$ cat src/rtl/mem_port_arbiter_pkg.sv
`default_nettype none
// +----------------------------------------------------------------------+
// | mem_port_arbiter_pkg: shared widths, arbiter states and defaults      |
// | Revision: 1.0                                                        |
// +----------------------------------------------------------------------+
package mem_port_arbiter_pkg;

  localparam int WORD_SIZE            = 16;
  localparam int MEM_ADDR_SIZE        = 5;
  localparam int MEM_SIZE             = 32;
  localparam int STARVE_LIMIT_DEFAULT = 4;

  typedef enum logic {
    ARB_RUN  = 1'b0,
    ARB_LOAD = 1'b1
  } arb_state_e;

endpackage : mem_port_arbiter_pkg
`default_nettype wire

$ cat src/rtl/mem_port_arbiter.sv
`default_nettype none
// +----------------------------------------------------------------------+
// | mem_port_arbiter: shares one memory port between loader and CPU      |
// | Revision: 1.0                                                        |
// +----------------------------------------------------------------------+
module mem_port_arbiter
  import mem_port_arbiter_pkg::*;
#(
  parameter int STARVE_LIMIT = STARVE_LIMIT_DEFAULT
) (
  input  logic                     clock,
  input  logic                     reset,
  input  logic                     load_start,
  input  logic                     load_done,
  output logic                     load_busy,
  input  logic                     ld_req,
  input  logic                     ld_we,
  input  logic [MEM_ADDR_SIZE-1:0] ld_addr,
  input  logic [WORD_SIZE-1:0]     ld_wdata,
  output logic                     ld_gnt,
  output logic                     ld_rvalid,
  input  logic                     cpu_req,
  input  logic                     cpu_we,
  input  logic [MEM_ADDR_SIZE-1:0] cpu_addr,
  input  logic [WORD_SIZE-1:0]     cpu_wdata,
  output logic                     cpu_gnt,
  output logic                     cpu_rvalid,
  output logic [WORD_SIZE-1:0]     rdata,
  output logic                     mem_we,
  output logic [MEM_ADDR_SIZE-1:0] mem_addr,
  output logic [WORD_SIZE-1:0]     mem_wdata,
  input  logic [WORD_SIZE-1:0]     mem_rdata
);

  localparam logic [3:0] C_LIMIT = 4'(STARVE_LIMIT);

  arb_state_e       state_q, state_d;
  logic [3:0]       starve_cnt_q, starve_cnt_d;
  logic             ld_rvalid_q, ld_rvalid_d;
  logic             cpu_rvalid_q, cpu_rvalid_d;

  always_comb begin
    ld_gnt  = 1'b0;
    cpu_gnt = 1'b0;
    // Grants are gated by reset so nothing reaches memory while held in reset.
    if (reset) begin
      if (state_q == ARB_LOAD) begin
        ld_gnt = ld_req;
      end else if (cpu_req && (starve_cnt_q == C_LIMIT)) begin
        cpu_gnt = 1'b1;
      end else begin
        ld_gnt  = ld_req;
        cpu_gnt = cpu_req & ~ld_req;
      end
    end
  end

  always_comb begin
    mem_we    = 1'b0;
    mem_addr  = '0;
    mem_wdata = '0;
    if (ld_gnt) begin
      mem_we    = ld_we;
      mem_addr  = ld_addr;
      mem_wdata = ld_wdata;
    end else if (cpu_gnt) begin
      mem_we    = cpu_we;
      mem_addr  = cpu_addr;
      mem_wdata = cpu_wdata;
    end
  end

  always_comb begin
    state_d      = state_q;
    starve_cnt_d = 4'd0;
    ld_rvalid_d  = ld_gnt & ~ld_we;
    cpu_rvalid_d = cpu_gnt & ~cpu_we;
    case (state_q)
      ARB_RUN:  if (load_start) state_d = ARB_LOAD;
      ARB_LOAD: if (load_done)  state_d = ARB_RUN;
      default:  state_d = ARB_RUN;
    endcase
    if ((state_q == ARB_RUN) && cpu_req && !cpu_gnt) begin
      starve_cnt_d = (starve_cnt_q < C_LIMIT) ? starve_cnt_q + 4'd1 : starve_cnt_q;
    end
  end

  always_ff @(posedge clock) begin
    if (!reset) begin
      state_q      <= ARB_RUN;
      starve_cnt_q <= 4'd0;
      ld_rvalid_q  <= 1'b0;
      cpu_rvalid_q <= 1'b0;
    end else begin
      state_q      <= state_d;
      starve_cnt_q <= starve_cnt_d;
      ld_rvalid_q  <= ld_rvalid_d;
      cpu_rvalid_q <= cpu_rvalid_d;
    end
  end

  assign load_busy  = (state_q == ARB_LOAD);
  assign ld_rvalid  = ld_rvalid_q;
  assign cpu_rvalid = cpu_rvalid_q;
  assign rdata      = mem_rdata;

endmodule : mem_port_arbiter
`default_nettype wire
$ cat config.mk
export PLATFORM = ihp-sg13g2
export DESIGN_NAME = mem_port_arbiter
export DESIGN_NICKNAME = d
export VERILOG_FILES = /design/src/rtl/mem_port_arbiter_pkg.sv /design/src/rtl/mem_port_arbiter.sv
export SDC_FILE = /design/constraint.sdc
export NUM_CORES = 1
export LEC_CHECK = 0
export ABC_AREA = 1
export BUFFER_PORTS_ARGS = -buffer_cell sg13g2_buf_2
export CORE_AREA = 35 35 98 101
export DETAILED_ROUTE_END_ITERATION = 10
export DIE_AREA = 0 0 133 136
export GPL_TIMING_DRIVEN = 0
export PLACE_DENSITY = 0.82
export SLEW_MARGIN = 20
export SYNTH_ARGS = -nofsm -noshare
export SYNTH_HDL_FRONTEND = slang
export SYNTH_SLANG_ARGS = --single-unit
$ cat constraint.sdc
create_clock -name clock -period 2.9 [get_ports clock]
set_clock_uncertainty 0.15 [all_clocks]
set_input_delay 0.87 -clock clock [delete_from_list [all_inputs] [get_ports clock]]
set_output_delay 0.87 -clock clock [all_outputs]
set_load 0.02 [all_outputs]
== After elaboration in Yosys (flattened, before gate mapping) ==
Index checks and enable logic that the tools add are counted.

* Bits in registers: 7
* Latch bits: 0
* RAM bits: 0
* Bits in read-only memories: 0
* Bits of input ports: 66
* Output and inout bits: 43
* Word-level logic and storage cells: 34
* Memories kept: 0

* $add $sub $neg: 1
* $mul: 0
* Div/mod/pow operators: 0
* Magnitude comparators: 1
* Eq/ne operators: 1
* Shifts and indexed selects: 0
* Mux-type cells: 15
* Bitwise logic cells: 7
* Reduce and logical (&&, ||, !) cells: 5

{| class="wikitable"
|+ Operator list
! kind !! number
|-
| 16-bit two-way mux || 2
|-
| 1-bit two-way mux || 10
|-
| 5-bit two-way mux || 2
|-
| 4-bit by 1-bit adder with 4-bit output (second input constant) || 1
|-
| 4-bit by 3-bit == test with 1-bit output (second input constant) || 1
|-
| 4-bit by 3-bit less-than comparator with 1-bit output (second input constant) || 1
|-
| 1-bit NOT || 4
|-
| 1-bit bitwise AND || 3
|-
| 1-bit logical AND || 3
|-
| 1-bit case mux with 2 select lines || 1
|-
| 2-bit AND reduction || 1
|-
| 1-bit logical NOT || 1
|}

== Logic depth before layout (Yosys ltp) ==
Gate-level depths: netlist of run 1.

* Word-level depth: 8
* Gate-level depth with buffers: 7
* Gate-level depth less buffers: 6

== Worst setup path after synthesis of run 1 ==
No wires, ideal clock.

* Path type: input port to output port
* Start point: in cpu_req
* End point: out mem_addr[0]
* Arrival time: 1.404 ns
* Required time: 1.880 ns
* Setup slack: 0.476 ns
* Stages: 7
* Path buffers: 2
* Cell sequence: inv_1 nor2_1 nand3_1 buf_1 buf_2 nand3_1 nand2_1

* Longest elaborated chain between the ends: 6
* Elaborated cells on any way between the ends: 10
* Classes of those cells: mux: 8; bitwise: 1; reduce/logical: 1

{| class="wikitable"
|+ RTL lines
! item !! RTL line !! text
|-
| from (decl) || mem_port_arbiter.sv:22 || <nowiki>input logic cpu_req,</nowiki>
|-
| 1-bit bitwise AND or 1-bit logical AND (tied branches) || mem_port_arbiter.sv:53, mem_port_arbiter.sv:49 ||
|-
| 1-bit two-way mux || mem_port_arbiter.sv:49 || <nowiki>end else if (cpu_req && (starve_cnt_q == C_LIMIT)) begin</nowiki>
|-
| 1-bit two-way mux || mem_port_arbiter.sv:47 || <nowiki>if (state_q == ARB_LOAD) begin</nowiki>
|-
| 1-bit two-way mux || mem_port_arbiter.sv:46 || <nowiki>if (reset) begin</nowiki>
|-
| 5-bit two-way mux || mem_port_arbiter.sv:66 || <nowiki>end else if (cpu_gnt) begin</nowiki>
|-
| 5-bit two-way mux (*) || mem_port_arbiter.sv:62 || <nowiki>if (ld_gnt) begin</nowiki>
|-
| to (decl) || mem_port_arbiter.sv:30 || <nowiki>output logic [MEM_ADDR_SIZE-1:0] mem_addr,</nowiki>
|}

Mark *: on every way between the ends. The rest lies on a longest branch, timed or not.

== Worst setup path after layout of run 1 ==
* Start point: in cpu_req
* End point: out mem_wdata[11]

* Longest elaborated chain between the ends: 6
* Elaborated cells on any way between the ends: 10
* Classes of those cells: mux: 8; bitwise: 1; reduce/logical: 1

{| class="wikitable"
|+ RTL lines
! item !! RTL line !! text
|-
| 1-bit bitwise AND or 1-bit logical AND (tied branches) || mem_port_arbiter.sv:53, mem_port_arbiter.sv:49 ||
|-
| 1-bit two-way mux || mem_port_arbiter.sv:49 ||
|-
| 1-bit two-way mux || mem_port_arbiter.sv:47 ||
|-
| 1-bit two-way mux || mem_port_arbiter.sv:46 ||
|-
| 16-bit two-way mux || mem_port_arbiter.sv:66 ||
|-
| 16-bit two-way mux (*) || mem_port_arbiter.sv:62 ||
|-
| to (decl) || mem_port_arbiter.sv:31 || <nowiki>output logic [WORD_SIZE-1:0] mem_wdata,</nowiki>
|}

Marks and branches as above.

==> results.json, run 1 <==
{
  "rr_worst_depth": 5,
  "regToRegEndpoint": "cpu_rvalid",
  "startpoint_type": "input pin",
  "cp.required_ps": 1880,
  "regToRegStartpoint": "load_busy",
  "pwr_density_cell_nw_per_um2": 120.5,
  "cts_tree": "done",
  "wire_per_inst_um": 30.73,
  "yosysWarnings": 1,
  "final_common_cell": "buf_2",
  "vias_per_cell": 4.653,
  "drv_slew": 0,
  "ioPinCount": 109,
  "end_kind": "output port",
  "final_net_count": 306,
  "synthSimpleGateAreaFrac_pct": 52.82,
  "status": "complete, no violations",
  "fill_cells": 242,
  "antenna_found_initial": 0,
  "num_rows": 16,
  "avgSynthCellArea_um2": 10.49,
  "drtPass1Iterations": 4,
  "cts_buffers": 3,
  "yosys-mux-area-fraction_pct": 0,
  "grt_pass1_wl_um": 9626,
  "wl_metal3_um": 3296,
  "cp-endpoint": "mem_wdata[11]",
  "drc": 0,
  "synth_xor_area_share_pct": 1.072,
  "fmax_ghz": 0.3597,
  "cp.arrival_ps": 1760,
  "portBuffers": 92,
  "metal2Wirelength_um": 3891,
  "clkLatencyLatePin_ps": 150,
  "rrSetupSlack_ps": 1710,
  "routabilityCongestion": 0.5800,
  "core_area_um2": 3803,
  "worstMarginPinSlew_ps": 204.7,
  "synth_comb_area_leader": "simple AND/OR/NAND/NOR gates",
  "layout_common_cells": "buf_2, nand3_1, buf_1, nand2_1, nor2_1",
  "cap_violations": 0,
  "area_delta_synth_final_pct": 71.58,
  "synth_compound_area_share_pct": 2.681,
  "path_max_fanout": 8,
  "wl_um": 7344,
  "hold_viol": 0,
  "slew_headroom_pct": 91.84,
  "cts_resized": 0,
  "cts_setup_buffers": 0,
  "fp.dieH_um": 136,
  "cts_buffer_depth": 2,
  "drt_iter0_drc": 61,
  "hold_buffers": 0,
  "htree_levels": 1,
  "drive_gt1_share_pct": 43.10,
  "groute.usage.overall_pct": 5.236,
  "tapCellCount": 0,
  "finalInstanceArea_um2": 2322,
  "grt_max_degree": 9,
  "clk_pin_slew_ps": 50,
  "place_area_um2": 2290,
  "period_minus_slack_ps": 2780,
  "grt_remaining_overflow": 0,
  "critical_path_class": "in2out",
  "synth_cells": 129,
  "clock-sinks": 7,
  "antennaDiodeCount": 0,
  "min_period_over_period_pct": 95.86,
  "drtAntennaViolNets": 0,
  "die_w_um": 133,
  "cts-root-buf": "buf_2",
  "rsz0062_at_grt": "no",
  "wl_metal4_um": 155,
  "initial_core_util_pct": 35.59,
  "cp-startpoint": "cpu_req",
  "vias": 1112,
  "drv_fanout": 0,
  "synth_area_um2": 1354,
  "hp-class": "reg2reg",
  "setup_violations": 0,
  "ir_worst_vdd_v": 0.001346,
  "seq_area_frac_synth_pct": 25.34,
  "fin_setup_tns_ps": 0,
  "synth_cell_types": 16,
  "hpwl_um": 6695,
  "design.die.area_um2": 18090,
  "p_leak_nw": 103.0,
  "grt_pass1_vias": 1137,
  "synth_seq_cells": 7
}
[Yosys cell counts]
master	number	share of area, %
nand3_1	47	32
xnor2_1	1	1.1
nand2b_1	1	0.67
dfrbpq_1	7	25
buf_4	2	2.1
o21ai_1	1	0.67
a21oi_1	3	2.0
nand2_1	27	14
tiehi	1	0.54
nor2_1	8	4.3
nor2b_1	1	0.67
buf_2	4	2.7
nor3_2	1	1.2
inv_1	5	2.0
inv_2	1	0.54
buf_1	19	10
[metrics by stage]
stage               util [%]  hold WS (ps)  setup WS [ps]  total power [mW]  cells
finish                 61.07         152.0          119.9            0.2799    239
detailed placement     60.21         136.5          108.0            0.2376    235
global placement       58.68         131.3          285.6            0.2343    227
CTS                    61.07         158.4          104.1            0.2824    239
floorplan                  -         118.2          475.6            0.1820    135
global route           61.07         183.7          5.887            0.2932    239
[kinds of logic after synthesis]
| family | after synthesis |
|---|---|
| DFF | 7 |
| buffers and inverters | 31 |
| and+or+nand+nor | 85 |
| AOI/OAI and AO/OA | 4 |
| other | 1 |
| xor gates and xnor gates | 1 |
[power by group]
part / switching (mW) / internal (mW)
Clock: 0.0230 / 0.0215
Sequential: 0.00131 / 0.133
Combinational: 0.0546 / 0.0464
[sequential cells by signal, summed over array words and instances, names as in the netlist]
signal        cells
load_busy         1
ld_rvalid         1
starve_cnt_q      4
cpu_rvalid        1
[layout make-up]
type	instances	area [µm²]	share of cell area, %
multi-input combinational	90	765.7	32.97
timing repair buffer	100	892.7	38.44
inverter	6	34.47	1.484
clock buffer	3	27.22	1.172
sequential	7	342.9	14.77
buffer	25	203.2	8.750
tie	7	50.80	2.188
clock inverter	1	5.443	0.2344
[worst max-delay path, stage by stage]
cell and delay, ps:
buf_2 50, inv_1 40, nor3_2 180, buf_2 150, buf_1 180, nand3_1 120, nand2_1 60, buf_2 110
[routing by layer]
metal	up-vias	global-route usage (%)	part of all wire [%]
Metal1	628	-	-
Metal2	460	12.80	53
Metal3	24	8.618	45
Metal4	0	0	2.1
Metal5	-	0	0
[how the worst min path moves through the flow]
stage / endpoint / slack [ps] / from / depth (start not counted)
5_1_grt: starve_cnt_q[3] / 180 / starve_cnt_q[3] / 1
6_report: starve_cnt_q[3] / 150 / starve_cnt_q[3] / 1
3_3_place_gp: starve_cnt_q[3] / 130 / starve_cnt_q[3] / 1
2_1_floorplan: starve_cnt_q[3] / 120 / starve_cnt_q[3] / 1
3_5_place_dp: starve_cnt_q[3] / 140 / starve_cnt_q[3] / 1
4_1_cts: starve_cnt_q[3] / 160 / starve_cnt_q[3] / 1
Power figures use the tool's default switching activity.
==> inputs of run 2 (changes only) <==
--- a/config.mk
+++ b/config.mk
@@ -7,11 +7,11 @@
 export LEC_CHECK = 0
 export ABC_AREA = 1
 export BUFFER_PORTS_ARGS = -buffer_cell sg13g2_buf_2
-export CORE_AREA = 35 35 98 101
+export CORE_MARGIN = 35
+export CORE_UTILIZATION = 35
 export DETAILED_ROUTE_END_ITERATION = 10
-export DIE_AREA = 0 0 133 136
 export GPL_TIMING_DRIVEN = 0
-export PLACE_DENSITY = 0.82
+export PLACE_DENSITY = 0.83
 export SLEW_MARGIN = 20
 export SYNTH_ARGS = -nofsm -noshare
 export SYNTH_HDL_FRONTEND = slang
==> constraint.sdc (replaced) <==
create_clock -name clock -period 2.7 [get_ports clock]
set_clock_uncertainty 0.15 [all_clocks]
set_input_delay 0.81 -clock clock [delete_from_list [all_inputs] [get_ports clock]]
set_output_delay 0.81 -clock clock [all_outputs]
set_load 0.02 [all_outputs]
==> run 2 against run 1 <==
Hold slack worse by 8.9 ps. Sequential power up 7%. Non-clock buffer count up 3. Critical path type unchanged. Core utilization up 5.7 points. Final cell count up 1.3%.
==> results.json, run 2 (synthesis gave the netlist of run 1 again) <==
{
  "tapCellCount": 0,
  "fmax_ghz": 0.3855,
  "path_max_fanout": 8,
  "min_path_cells": 1,
  "p_leak_nw": 83.93,
  "wire_per_inst_um": 29.96,
  "drt_iter0_drc": 47,
  "groute.usage.overall_pct": 5.347,
  "htree_levels": 1,
  "rsz0062_at_grt": "no",
  "core_area_um2": 3511,
  "grt_max_degree": 9,
  "drtAntennaViolNets": 0,
  "grt_pass1_wl_um": 9540,
  "cts_buffer_depth": 2,
  "cp.arrival_ps": 1630,
  "die_w_um": 132.2,
  "slew_headroom_pct": 93.51,
  "fill_cells": 220,
  "cts_tree": "done",
  "dp_slack_ps": 59.59,
  "largest_reg_flops": 4,
  "drv_slew": 0,
  "clk_pin_slew_ps": 50,
  "regToRegStartpoint": "load_busy",
  "startpoint_type": "input pin",
  "cts-root-buf": "buf_2",
  "fin_setup_tns_ps": 0,
  "worst_slack_ps": 105.7,
  "grt_pass1_vias": 1132,
  "num_rows": 15,
  "final_net_count": 309,
  "min_to": "starve_cnt_q[3]",
  "final_common_cell": "buf_2",
  "drive_gt1_share_pct": 42.56,
  "cts_resized": 0,
  "rr_worst_depth": 5,
  "min_from": "starve_cnt_q[3]",
  "clock-sinks": 7,
  "end_kind": "output port",
  "min_period_over_period_pct": 96.09,
  "cp.required_ps": 1740,
  "setup_violations": 0,
  "power.total_mw": 0.3019,
  "wl_um": 7250,
  "pwr_density_cell_nw_per_um2": 128.8,
  "fp.dieH_um": 132.2,
  "critical_path_class": "in2out",
  "ioPinCount": 109,
  "design.die.area_um2": 17470,
  "portBuffers": 92,
  "hold_ws_ps": 143.2,
  "layout_common_cells": "buf_2, nand3_1, buf_1, nand2_1, nor2_1",
  "regToRegEndpoint": "cpu_rvalid",
  "worstMarginPinSlew_ps": 162.8,
  "status": "complete, no violations",
  "hold_viol": 0,
  "rrSetupSlack_ps": 1560,
  "area_delta_synth_final_pct": 73.19,
  "antenna_found_initial": 0,
  "antennaDiodeCount": 0,
  "cts_buffers": 3,
  "vias_per_cell": 4.554,
  "hp-class": "reg2reg",
  "period_minus_slack_ps": 2594,
  "drv_fanout": 0,
  "hpwl_um": 6604,
  "grt_remaining_overflow": 0,
  "clkLatencyLatePin_ps": 150,
  "drc": 0,
  "cap_violations": 0,
  "top_register": "starve_cnt_q",
  "initial_core_util_pct": 38.55,
  "ir_worst_vdd_v": 0.003412,
  "vias": 1102,
  "routabilityCongestion": 0.6080,
  "drtPass1Iterations": 4
}
run 2: changes by cell type in the layout (fill, tap and decap cells not counted), sizes merged:
cell	change
buf	+3
run 2: what timing repair did:
action,CTS,global route
hold buffers,0,0
setup buffers,0,3
endpoints found under the setup margin,0,9
run 2: final cells by class:
cell class / instances / area, µm² / area share, %
clock inverter: 1 / 5.443 / 0.2322
clock buffer: 3 / 27.22 / 1.161
buffer: 25 / 203.2 / 8.669
tie: 7 / 50.80 / 2.167
multi-input combinational: 90 / 765.7 / 32.66
timing repair buffer: 103 / 914.5 / 39.01
sequential: 7 / 342.9 / 14.63
inverter: 6 / 34.47 / 1.471
run 2: metal layers:
layer | vias to the layer above | global-route usage [%] | wire length [µm]
Metal1 | 632 | - | -
Metal2 | 459 | 11.64 | 3608
Metal3 | 11 | 9.885 | 3586
Metal4 | 0 | 0 | 56
Metal5 | - | 0 | 0
run 2: power by group:
group	internal [mW]	total [mW]	switching (mW)
Clock	0.0231	0.0489	0.0258
Combinational	0.0506	0.109	0.0582
Sequential	0.143	0.144	0.00151
Total	0.216	0.302	0.0855
run 2: metrics by stage:
step	cell area, µm²	util (%)	std cells
floorplan	1397	-	135
finish	2344	66.77	242
global route	2344	66.77	242
CTS	2322	66.15	239
detailed placement	2290	65.22	235
global placement	2232	63.57	227
run 2: how the worst max path moves through the flow:
| stage | start | depth (start not counted) | end |
|---|---|---|---|
| 4_1_cts | cpu_req | 8 | mem_wdata[10] |
| 3_3_place_gp | cpu_req | 7 | mem_wdata[4] |
| 2_1_floorplan | cpu_req | 7 | mem_addr[0] |
| 3_5_place_dp | cpu_req | 8 | mem_wdata[10] |
| 6_report | cpu_req | 10 | mem_wdata[0] |
| 5_1_grt | cpu_req | 10 | mem_wdata[12] |
run 2: critical path: stages:
cell     delay, ps
buf_2           60
inv_1           50
nor2_1          40
nand3_1         40
buf_1          120
buf_2          110
buf_1          160
nand3_1        100
nand2_1         50
buf_2          110
==> inputs of run 3 (changes only) <==
--- a/config.mk
+++ b/config.mk
@@ -12,7 +12,7 @@
 export DETAILED_ROUTE_END_ITERATION = 10
 export GPL_TIMING_DRIVEN = 0
 export PLACE_DENSITY = 0.83
-export SLEW_MARGIN = 20
+export SLEW_MARGIN = 40
 export SYNTH_ARGS = -nofsm -noshare
 export SYNTH_HDL_FRONTEND = slang
 export SYNTH_SLANG_ARGS = --single-unit
==> constraint.sdc (replaced) <==
create_clock -name clock -period 2.7 [get_ports clock]
set_clock_uncertainty 0.15 [all_clocks]
set_input_delay 0.27 -clock clock [delete_from_list [all_inputs] [get_ports clock]]
set_output_delay 0.27 -clock clock [all_outputs]
set_load 0.02 [all_outputs]
==> run 3 against run 2 <==
Final area is 0.93% lower. Wire length is 0.29% lower. Total power fell by 0.25%. First-iteration DRC count increased by 17%. Count of clock-buffer cells in the layout unchanged. Core utilization down 0.62 points. Critical path depth fell by 2. Combinational power hardly changed. Sequential power barely moved. Critical path type is now reg2out. Critical endpoint is now mem_wdata[1]. Largest cell class unchanged. Largest power group unchanged.
==> results.json, run 3 (synthesis gave the netlist of run 1 again) <==
{
  "status": "complete, no violations",
  "hold_buffers": 0,
  "cts_resized": 0,
  "area_delta_synth_final_pct": 71.58,
  "grt_max_degree": 9,
  "p_leak_nw": 83.99,
  "design.die.area_um2": 17470,
  "final_net_count": 306,
  "antennaDiodeCount": 0,
  "final_common_cell": "buf_2",
  "hold_viol": 0,
  "fin_setup_tns_ps": 0,
  "drive_gt1_share_pct": 43.10,
  "path_max_fanout": 8,
  "ioPinCount": 109,
  "antenna_found_initial": 0,
  "fp.dieH_um": 132.2,
  "cp-startpoint": "starve_cnt_q[0]",
  "end_kind": "output port",
  "regToRegEndpoint": "cpu_rvalid",
  "slew_headroom_pct": 92.56,
  "wire_per_inst_um": 30.25,
  "min_period_over_period_pct": 60.18,
  "initial_core_util_pct": 38.55,
  "ir_worst_vdd_v": 0.003415,
  "drc": 0,
  "grtUsagemetal2_pct": 11.64,
  "vias": 1096,
  "cts-root-buf": "buf_2",
  "critical_path_class": "reg2out",
  "startpoint_type": "register",
  "finalInstanceArea_um2": 2322,
  "crit_top_cell": "nand2_1",
  "worst_path_largest_cell_delay_ps": 210,
  "pwr_density_cell_nw_per_um2": 129.7,
  "wl_um": 7229,
  "grt.busiest_layer": "Metal2",
  "grt_pass1_vias": 1132,
  "hpwl_um": 6604,
  "fin_util_pct": 66.15,
  "drv_fanout": 0,
  "rrSetupSlack_ps": 1520,
  "worstMarginPinSlew_ps": 186.5,
  "rr_worst_depth": 5,
  "core_area_um2": 3511,
  "clkLatencyLatePin_ps": 160,
  "place_area_um2": 2290,
  "drt_iter0_drc": 55,
  "hold_ws_ps": 84.30,
  "routabilityCongestion": 0.6080,
  "setup_violations": 0,
  "drtPass1Iterations": 4,
  "layout_common_cells": "buf_2, nand3_1, buf_1, nand2_1, nor2_1",
  "drv_slew": 0,
  "cp-endpoint": "mem_wdata[1]",
  "vias_per_cell": 4.586,
  "gr-usage-metal3_pct": 9.885,
  "hp-class": "in2reg",
  "clock-sinks": 7,
  "tapCellCount": 0,
  "cts_tree": "done",
  "cts_buffers": 3,
  "largest_reg_flops": 4,
  "cts_buffer_depth": 2,
  "fmax_ghz": 0.6155,
  "clk_pin_slew_ps": 50,
  "worst_path_max_delay_cell": "dfrbpq_1",
  "rsz0062_at_grt": "no",
  "period_minus_slack_ps": 1625,
  "cp.required_ps": 2280,
  "num_rows": 15,
  "portBuffers": 92,
  "cp.arrival_ps": 1200,
  "die_w_um": 132.2,
  "cts_setup_buffers": 0,
  "top_register": "starve_cnt_q",
  "drtAntennaViolNets": 0,
  "grt_pass1_wl_um": 9540,
  "cap_violations": 0,
  "use_metal4_pct": 0,
  "htree_levels": 1,
  "fill_cells": 226,
  "crit_chain": "nor2_1, nand2_1, nand2_1, buf_4, buf_1, nand3_1, nand2_1, buf_2",
  "grt_remaining_overflow": 0,
  "groute.usage.overall_pct": 5.347,
  "regToRegStartpoint": "load_busy"
}
-- run 3: cell types whose count changed in the layout (fill, tap and decap cells not counted), sizes merged --
cell | previous run | this run
buf | 131 | 128
-- run 3: metrics by stage --
stage / worst slack [ps] / std cells / total power [mW]
6_report: 1075 / 239 / 0.3012
5_1_grt: 898.6 / 239 / 0.3156
4_1_cts: 1050 / 239 / 0.3035
3_5_place_dp: 1140 / 235 / 0.2547
3_3_place_gp: 1282 / 227 / 0.2515
2_1_floorplan: 1476 / 135 / 0.1955
-- run 3: where the power goes --
group / internal, mW / switching, mW
Combinational: 0.0499 / 0.0575
Clock: 0.0231 / 0.0264
Sequential: 0.143 / 0.00152
Total: 0.216 / 0.0854
-- run 3: final cells by class --
| class | instances | area [µm²] | share of cell area [%] |
|---|---|---|---|
| timing repair buffer | 100 | 892.7 | 38.44 |
| multi-input combinational | 90 | 765.7 | 32.97 |
| sequential | 7 | 342.9 | 14.77 |
| buffer | 25 | 203.2 | 8.750 |
| tie | 7 | 50.80 | 2.188 |
| inverter | 6 | 34.47 | 1.484 |
| clock buffer | 3 | 27.22 | 1.172 |
| clock inverter | 1 | 5.443 | 0.2344 |
-- run 3: critical path: cells and delay by family (launching register included) --
kind | cells | cell delay (ps)
buffers and inverters | 3 | 400
DFF | 1 | 210
and+or+nand+nor | 5 | 450
-- run 3: how the worst min path moves through the flow --
stage	start	to	slack, ps	cells after the start
global placement	starve_cnt_q[3]	starve_cnt_q[3]	130	1
floorplan	starve_cnt_q[3]	starve_cnt_q[3]	120	1
CTS	cpu_we	cpu_rvalid	80	2
global route	cpu_we	cpu_rvalid	80	2
detailed placement	starve_cnt_q[3]	starve_cnt_q[3]	130	1
finish	cpu_we	cpu_rvalid	80	2
-- run 3: metal layers --
metal / up-vias / wire (µm)
Metal1: 626 / -
Metal2: 454 / 3586
Metal3: 16 / 3568
Metal4: 0 / 74
Metal5: - / 0
